**src/rtl/cnn_ctrl.sv**
```systemverilog
`default_nettype none
// ============================================================================
// Module      : cnn_ctrl
// Description : Beat loader and sequencer for a two-channel CNN datapath.
//               Loads 75 beats, starts the convolution and presents 3 results.
// Revision    : 1.0
// ============================================================================
module cnn_ctrl (
    input  logic       clk,
    input  logic       rst,
    input  logic       in_valid,
    input  logic       Opt,
    input  logic       dp_done,
    output logic       ld_kernel,
    output logic [3:0] kernel_idx,
    output logic       ld_weight,
    output logic [4:0] weight_idx,
    output logic       img_we,
    output logic [6:0] img_waddr,
    output logic       opt_q,
    output logic       conv_start,
    output logic [1:0] res_sel,
    output logic       out_valid,
    output logic       busy,
    output logic       timeout,
    output logic       proto_err
);

    localparam logic [6:0] C_LAST_BEAT   = 7'd74;
    localparam logic [6:0] C_NUM_KERNEL  = 7'd12;
    localparam logic [6:0] C_NUM_WEIGHT  = 7'd24;
    localparam logic [7:0] C_TIMER_LIMIT = 8'd199;
    localparam logic [1:0] C_LAST_RES    = 2'd2;

    typedef enum logic [1:0] {
        IDLE    = 2'd0,
        LOAD    = 2'd1,
        COMPUTE = 2'd2,
        OUTPUT  = 2'd3
    } state_t;

    state_t     state_q, state_d;
    logic [6:0] cnt_q, cnt_d;
    logic [7:0] timer_q, timer_d;
    logic [1:0] ocnt_q, ocnt_d;
    logic       opt_lat_q, opt_lat_d;
    logic       conv_start_q, conv_start_d;
    logic       out_valid_q, out_valid_d;
    logic [1:0] res_sel_q, res_sel_d;
    logic       timeout_q, timeout_d;
    logic       perr_q, perr_d;
    logic       w_accept;

    always_ff @(posedge clk or posedge rst) begin
        if (rst) begin
            state_q      <= IDLE;
            cnt_q        <= '0;
            timer_q      <= '0;
            ocnt_q       <= '0;
            opt_lat_q    <= 1'b0;
            conv_start_q <= 1'b0;
            out_valid_q  <= 1'b0;
            res_sel_q    <= '0;
            timeout_q    <= 1'b0;
            perr_q       <= 1'b0;
        end else begin
            state_q      <= state_d;
            cnt_q        <= cnt_d;
            timer_q      <= timer_d;
            ocnt_q       <= ocnt_d;
            opt_lat_q    <= opt_lat_d;
            conv_start_q <= conv_start_d;
            out_valid_q  <= out_valid_d;
            res_sel_q    <= res_sel_d;
            timeout_q    <= timeout_d;
            perr_q       <= perr_d;
        end
    end

    // Enables are gated by rst so every output reads 0 while reset is held.
    assign w_accept = in_valid & ~rst & ((state_q == IDLE) | (state_q == LOAD));

    always_comb begin
        state_d      = state_q;
        cnt_d        = cnt_q;
        timer_d      = timer_q;
        ocnt_d       = ocnt_q;
        opt_lat_d    = opt_lat_q;
        conv_start_d = 1'b0;
        out_valid_d  = 1'b0;
        res_sel_d    = 2'd0;
        timeout_d    = 1'b0;
        perr_d       = perr_q;
        case (state_q)
            IDLE: begin
                if (in_valid) begin
                    opt_lat_d = Opt;
                    cnt_d     = 7'd1;
                    state_d   = LOAD;
                end
            end
            LOAD: begin
                if (in_valid) begin
                    if (cnt_q == C_LAST_BEAT) begin
                        cnt_d        = '0;
                        timer_d      = '0;
                        conv_start_d = 1'b1;
                        state_d      = COMPUTE;
                    end else begin
                        cnt_d = cnt_q + 7'd1;
                    end
                end
            end
            COMPUTE: begin
                if (in_valid) perr_d = 1'b1;
                if (dp_done) begin
                    timer_d     = '0;
                    ocnt_d      = '0;
                    out_valid_d = 1'b1;
                    state_d     = OUTPUT;
                end else if (timer_q == C_TIMER_LIMIT) begin
                    timer_d   = '0;
                    timeout_d = 1'b1;
                    state_d   = IDLE;
                end else begin
                    timer_d = timer_q + 8'd1;
                end
            end
            OUTPUT: begin
                if (in_valid) perr_d = 1'b1;
                // res_sel follows ocnt one step ahead so the select and strobe stay registered.
                if (ocnt_q == C_LAST_RES) begin
                    ocnt_d  = '0;
                    state_d = IDLE;
                end else begin
                    ocnt_d      = ocnt_q + 2'd1;
                    out_valid_d = 1'b1;
                    res_sel_d   = ocnt_q + 2'd1;
                end
            end
            default: state_d = IDLE;
        endcase
    end

    assign img_we     = w_accept;
    assign img_waddr  = cnt_q;
    assign ld_kernel  = w_accept & (cnt_q < C_NUM_KERNEL);
    assign kernel_idx = cnt_q[3:0];
    assign ld_weight  = w_accept & (cnt_q < C_NUM_WEIGHT);
    assign weight_idx = cnt_q[4:0];
    assign opt_q      = opt_lat_q;
    assign conv_start = conv_start_q;
    assign out_valid  = out_valid_q;
    assign res_sel    = res_sel_q;
    assign timeout    = timeout_q;
    assign proto_err  = perr_q;
    assign busy       = (state_q != IDLE);

endmodule
`default_nettype wire

```
**config.mk**
```make
export PLATFORM = asap7
export DESIGN_NAME = cnn_ctrl
export DESIGN_NICKNAME = d
export VERILOG_FILES = /design/src/rtl/cnn_ctrl.sv
export SDC_FILE = /design/constraint.sdc
export NUM_CORES = 1
export LEC_CHECK = 0
export ABC_AREA = 1
export BUFFER_PORTS_ARGS = -buffer_cell BUFx2_ASAP7_75t_R
export CAP_MARGIN = 20
export CORE_MARGIN = 1
export CORE_UTILIZATION = 50
export CORNER = BC
export CTS_CLUSTER_SIZE = 8
export DETAILED_ROUTE_END_ITERATION = 12
export HOLD_SLACK_MARGIN = 8.0
export PLACE_DENSITY = 0.74
export SLEW_MARGIN = 0
export SYNTH_ARGS = -nofsm -noshare
export SYNTH_HDL_FRONTEND = slang
export SYNTH_SLANG_ARGS = --single-unit
```
**constraint.sdc**
```tcl
# times in ps, capacitances in fF
create_clock -name clk -period 320 [get_ports clk]
set_input_delay 48 -clock clk [delete_from_list [all_inputs] [get_ports clk]]
set_output_delay 48 -clock clk [all_outputs]
set_load 10 [all_outputs]
```
# [After elaboration in Yosys (flattened, before gate mapping)]
# Cells that the tools add are included.
[totals] regBits=26 latchBits=0 ram_bits=0 mem_bits_ro=0 word_cells=74 n_memories=0
[op_classes] add_sub_neg=3 mul=0 div=0 magnitude_cmp=2 n_eq_ne=12 shift=0 muxes=29 bitwise_logic=6 n_reduce_logical=12
[ops] cell="two-way mux 8 bit" count=4
[ops] cell="two-way mux 7 bit" count=3
[ops] cell="two-way mux 2 bit" count=9
[ops] cell="case mux 8 bit (2 select lines)" count=1
[ops] cell="case mux 7 bit (2 select lines)" count=1
[ops] cell="adder 8 x 1 -> 8 bit, second input constant" count=1
[ops] cell="equality test 8 bit, second input constant" count=1
[ops] cell="two-way mux 1 bit" count=8
[ops] cell="inequality test 2 bit, second input constant" count=4
[ops] cell="case mux 2 bit (4 select lines)" count=1
[ops] cell="nonzero test 2 bit" count=4
[ops] cell="adder 7 x 1 -> 7 bit, second input constant" count=1
[ops] cell="equality test 7 bit, second input constant" count=1
[ops] cell="less-than comparator 7 x 4 -> 1 bit, second input constant" count=1
[ops] cell="less-than comparator 7 x 5 -> 1 bit, second input constant" count=1
[ops] cell="equality test 2 bit, second input constant" count=3
[ops] cell="AND reduction 2 bit" count=3
[ops] cell="AND reduction 3 bit" count=2
[ops] cell="AND reduction 5 bit" count=1
[ops] cell="AND 1 bit" count=4
[ops] cell="case mux 2 bit (2 select lines)" count=1
[ops] cell="inequality test 3 bit, second input constant" count=1
[ops] cell="adder 2 x 1 -> 2 bit, second input constant" count=1
[ops] cell="equality test 2 x 1 -> 1 bit, second input constant" count=1
[ops] cell="other kinds (6)" count=6

# [Logic depth before layout (Yosys ltp)]
[logic_depth] depth_word=4 mapped_depth=8 ltp_nobuf=7

# [Worst setup path before layout]
# No wires, ideal clock.
[synth_path] kind="register to output" start="register state_q[1]" end="output port ld_kernel" t_arrival_ps=174.8 required_time_ps=272.0 slack_ps=97.2 stages_incl_launch_ff=5 cell_sequence="DFFASRHQNx1 > BUFx6f > NAND2x2 > NOR2x1 > OA211x2"
[synth_between] elab_chain_cells=4
[synth_lines] element="from (decl)" line_no="42" source="state_t state_q, state_d;"
[synth_lines] element="from (signal assigned)" line_no="67" source="state_q <= state_d;"
[synth_lines] element="equality test 2 x 1 -> 1 bit or zero test 2 bit (tied branches)" line_no="81" source="assign w_accept = in_valid & ~rst & ((state_q == IDLE) | (state_q == LOAD));"
[synth_lines] element="bitwise OR 1 bit (*)" line_no="81"
[synth_lines] element="AND 1 bit (*)" line_no="81"
[synth_lines] element="net img_we" line_no="18" source="output logic img_we,"
[synth_lines] element="AND 1 bit (*)" line_no="147" source="assign ld_kernel = w_accept & (cnt_q < C_NUM_KERNEL);"
[synth_lines] element="to (decl)" line_no="14" source="output logic ld_kernel,"
# Mark *: on every way through the listed nets, which the timed path passes. The rest lies on a longest branch.

# [Worst setup path in the final report]
[layout_path] start="register state_q[1]" end="output port ld_kernel"
[layout_between] elab_chain_cells=4
[layout_lines] element="equality test 2 x 1 -> 1 bit or zero test 2 bit (tied branches)" line_no="81"
[layout_lines] element="bitwise OR 1 bit (*)" line_no="81"
[layout_lines] element="AND 1 bit (*)" line_no="81"
[layout_lines] element="AND 1 bit (*)" line_no="147"
# Mark *: on every way between the ends. The rest lies on a longest branch, timed or not.

==> out/metrics.cfg <==
[power_and_ir_drop]
p_total_w = 0.000609
power_density_mw_per_mm2 = 21500
total_leakage_power_nw = 13.1
peakVddDrop_uv = 4380

[cts]
cts_tree = done
cts_hold_buf = 0
cts_sinks = 26
ctsResizeCount = 0
cts_root_buf = BUFx2
cts-htree-levels = 1
clockBufferDepth = 2
cts_buffers = 3
cts.reportedPaths.clkPinSlew_ps = 32
cts_setup_buffers = 0
clock_latency_ps = 38

[global_route]
gr-usage-all-layers_pct = 6.04
grt_remaining_overflow = 0
grt_max_degree = 27
grt_pass1_vias = 1462
grt_pass1_wl_um = 617

[critical_path]
critPathLaunchType = register
crit_family = flip-flops
crit_fanout = 9
slowest_delay_ps = 77
crit_start = state_q[1]
crit_required_ps = 272
cp_num_cells = 4
cpMaxStageDelayCell = DFFASRHQNx1
worstPathCellList = NAND2x2 > NOR2x1 > OA211x2 > BUFx2
timing.rr.start = state_q[1]
cp.arrival_ps = 227
end_kind = output pin
r2r_cells = 5
cp_num_buf_inv = 1
timing_worst_setup_path_type = register to output pin

[timing]
tns_ps = 0
period_share_pct = 85.9
worstMarginPinSlew_ps = 158
drv_slew = 0
period_minus_slack_ps = 275
skew_ps = 3.99
slew_headroom_pct = 50.7
rsz0062_at_grt = false
hold_viol_final = 0
setup_violations = 0
max_freq_ghz = 3.64

[detailed_routing]
drtIter0Drc = 35
ant_nets = 0
vias = 1531
wire_per_inst_um = 1.29
dr.pass1.iters = 2
drc = 0
routed_wl_um = 363
viasPerCell = 5.45

[run_status]
status = finished clean

[min_path]
hold_depth = 2
min_from = Opt
hold_class = input pin to register

[floorplan]
fp.dieW_um = 8.96
io_pins = 32
start_util_pct = 51.9
core_area_um2 = 46.7
rows = 25
fp.dieH_um = 8.96
die_area_um2 = 80.3

[finish]
diodes = 0
mostFrequentLayoutCells = INVx1, BUFx2, DFFASRHQNx1, TIEHIx1, NOR2x1
mostFrequentLayoutCell = INVx1
area_growth_pct = 16.8
layout-drive-gt1-share_pct = 24.7
final_nets = 237

[synth]
yosys.cell_types.count = 27
yosysWarnings = 1
seq_area_frac_synth_pct = 40.7
synth-seq-cells = 26
syn_inst = 184
avgSynthCellArea_um2 = 0.132
syn_area_um2 = 24.2

[placement]
dpl.hpwl_um = 301
routabilityCongestion = 0.491
port_buffers = 31

[flow_run]
cap_violations = 0

flip-flops by register name, summed over array words and instances (netlist names):
register,count
conv_start,1
img_waddr,7
ocnt_q,2
opt_q,1
out_valid,1
proto_err,1
res_sel,2
state_q,2
timeout,1
timer_q,8
worst paths after layout:
path | endpoint | slack (ps)
worst max-delay path | ld_kernel | 45
worst max register to register | timer_q[5] | 112
worst min-delay path | opt_q | 20
worst min register to register | timer_q[7] | 39
min in group asynchronous | img_waddr[2] | 47
max in group asynchronous | proto_err | 246
layout make-up:
class	count	area [um^2]
Fill cell	276	18.4
Sequential cell	26	9.86
Tap cell	50	1.46
Clock inverter	1	0.0729
Tie cell	26	1.14
Clock buffer	3	0.219
Inverter	38	1.74
Timing Repair Buffer	31	2.26
Multi-Input combinational cell	106	11.5
metrics by stage:
stage               area, um^2  instances  utilization, %  worst slack [ps]  hold slack [ps]
floorplan                 25.3        209               -              97.2             36.9
global placement          28.0        277            60.0              92.1             38.4
CTS                       28.3        281            60.6              44.8             19.2
finish                    28.3        281            60.6              45.0             19.7
global route              28.3        281            60.6              37.1             18.0
detailed placement        28.0        277            60.0              90.6             38.1
metal layers:
metal | track usage [%] | wire length (um)
M7 | 0 | 0
M6 | 0 | 0
M5 | 2.42 | 16
M4 | 1.94 | 26
M3 | 11.7 | 171
M2 | 13.4 | 149
cells by family after synthesis:
| kind of cell | after synthesis | share of synthesized area, % |
|---|---|---|
| compound gates | 39 | 18.5 |
| other cells | 1 | 0.181 |
| flops | 26 | 40.7 |
| xor+xnor | 5 | 3.31 |
| simple gates | 62 | 25.8 |
| buf+inv | 51 | 11.4 |
report_power, final:
group / internal, W / switching, W
Clock: 0.0000148 / 0.0000372
Sequential: 0.000135 / 0.0000483
Combinational: 0.000113 / 0.000261
Total: 0.000263 / 0.000346
cell usage after synthesis, drive strengths merged:
cell type	instances	area share, %
DFFASRHQN	26	41
TIEHI	1	0.18
XOR2	4	2.6
NAND3	2	1.3
INV	38	7.2
XNOR2	1	0.66
OA21	4	1.7
AOI21	4	1.9
AND2	4	1.4
OA211	1	0.48
OAI21	15	7.2
AND3	8	3.4
AND4	3	1.3
BUF	13	4.3
OAI22	6	3.6
AOI211	1	0.72
NOR2	22	8.2
NAND2	19	7.6
AO21	8	2.9
NOR3	4	2.6
(Power assumes the default switching activity.)
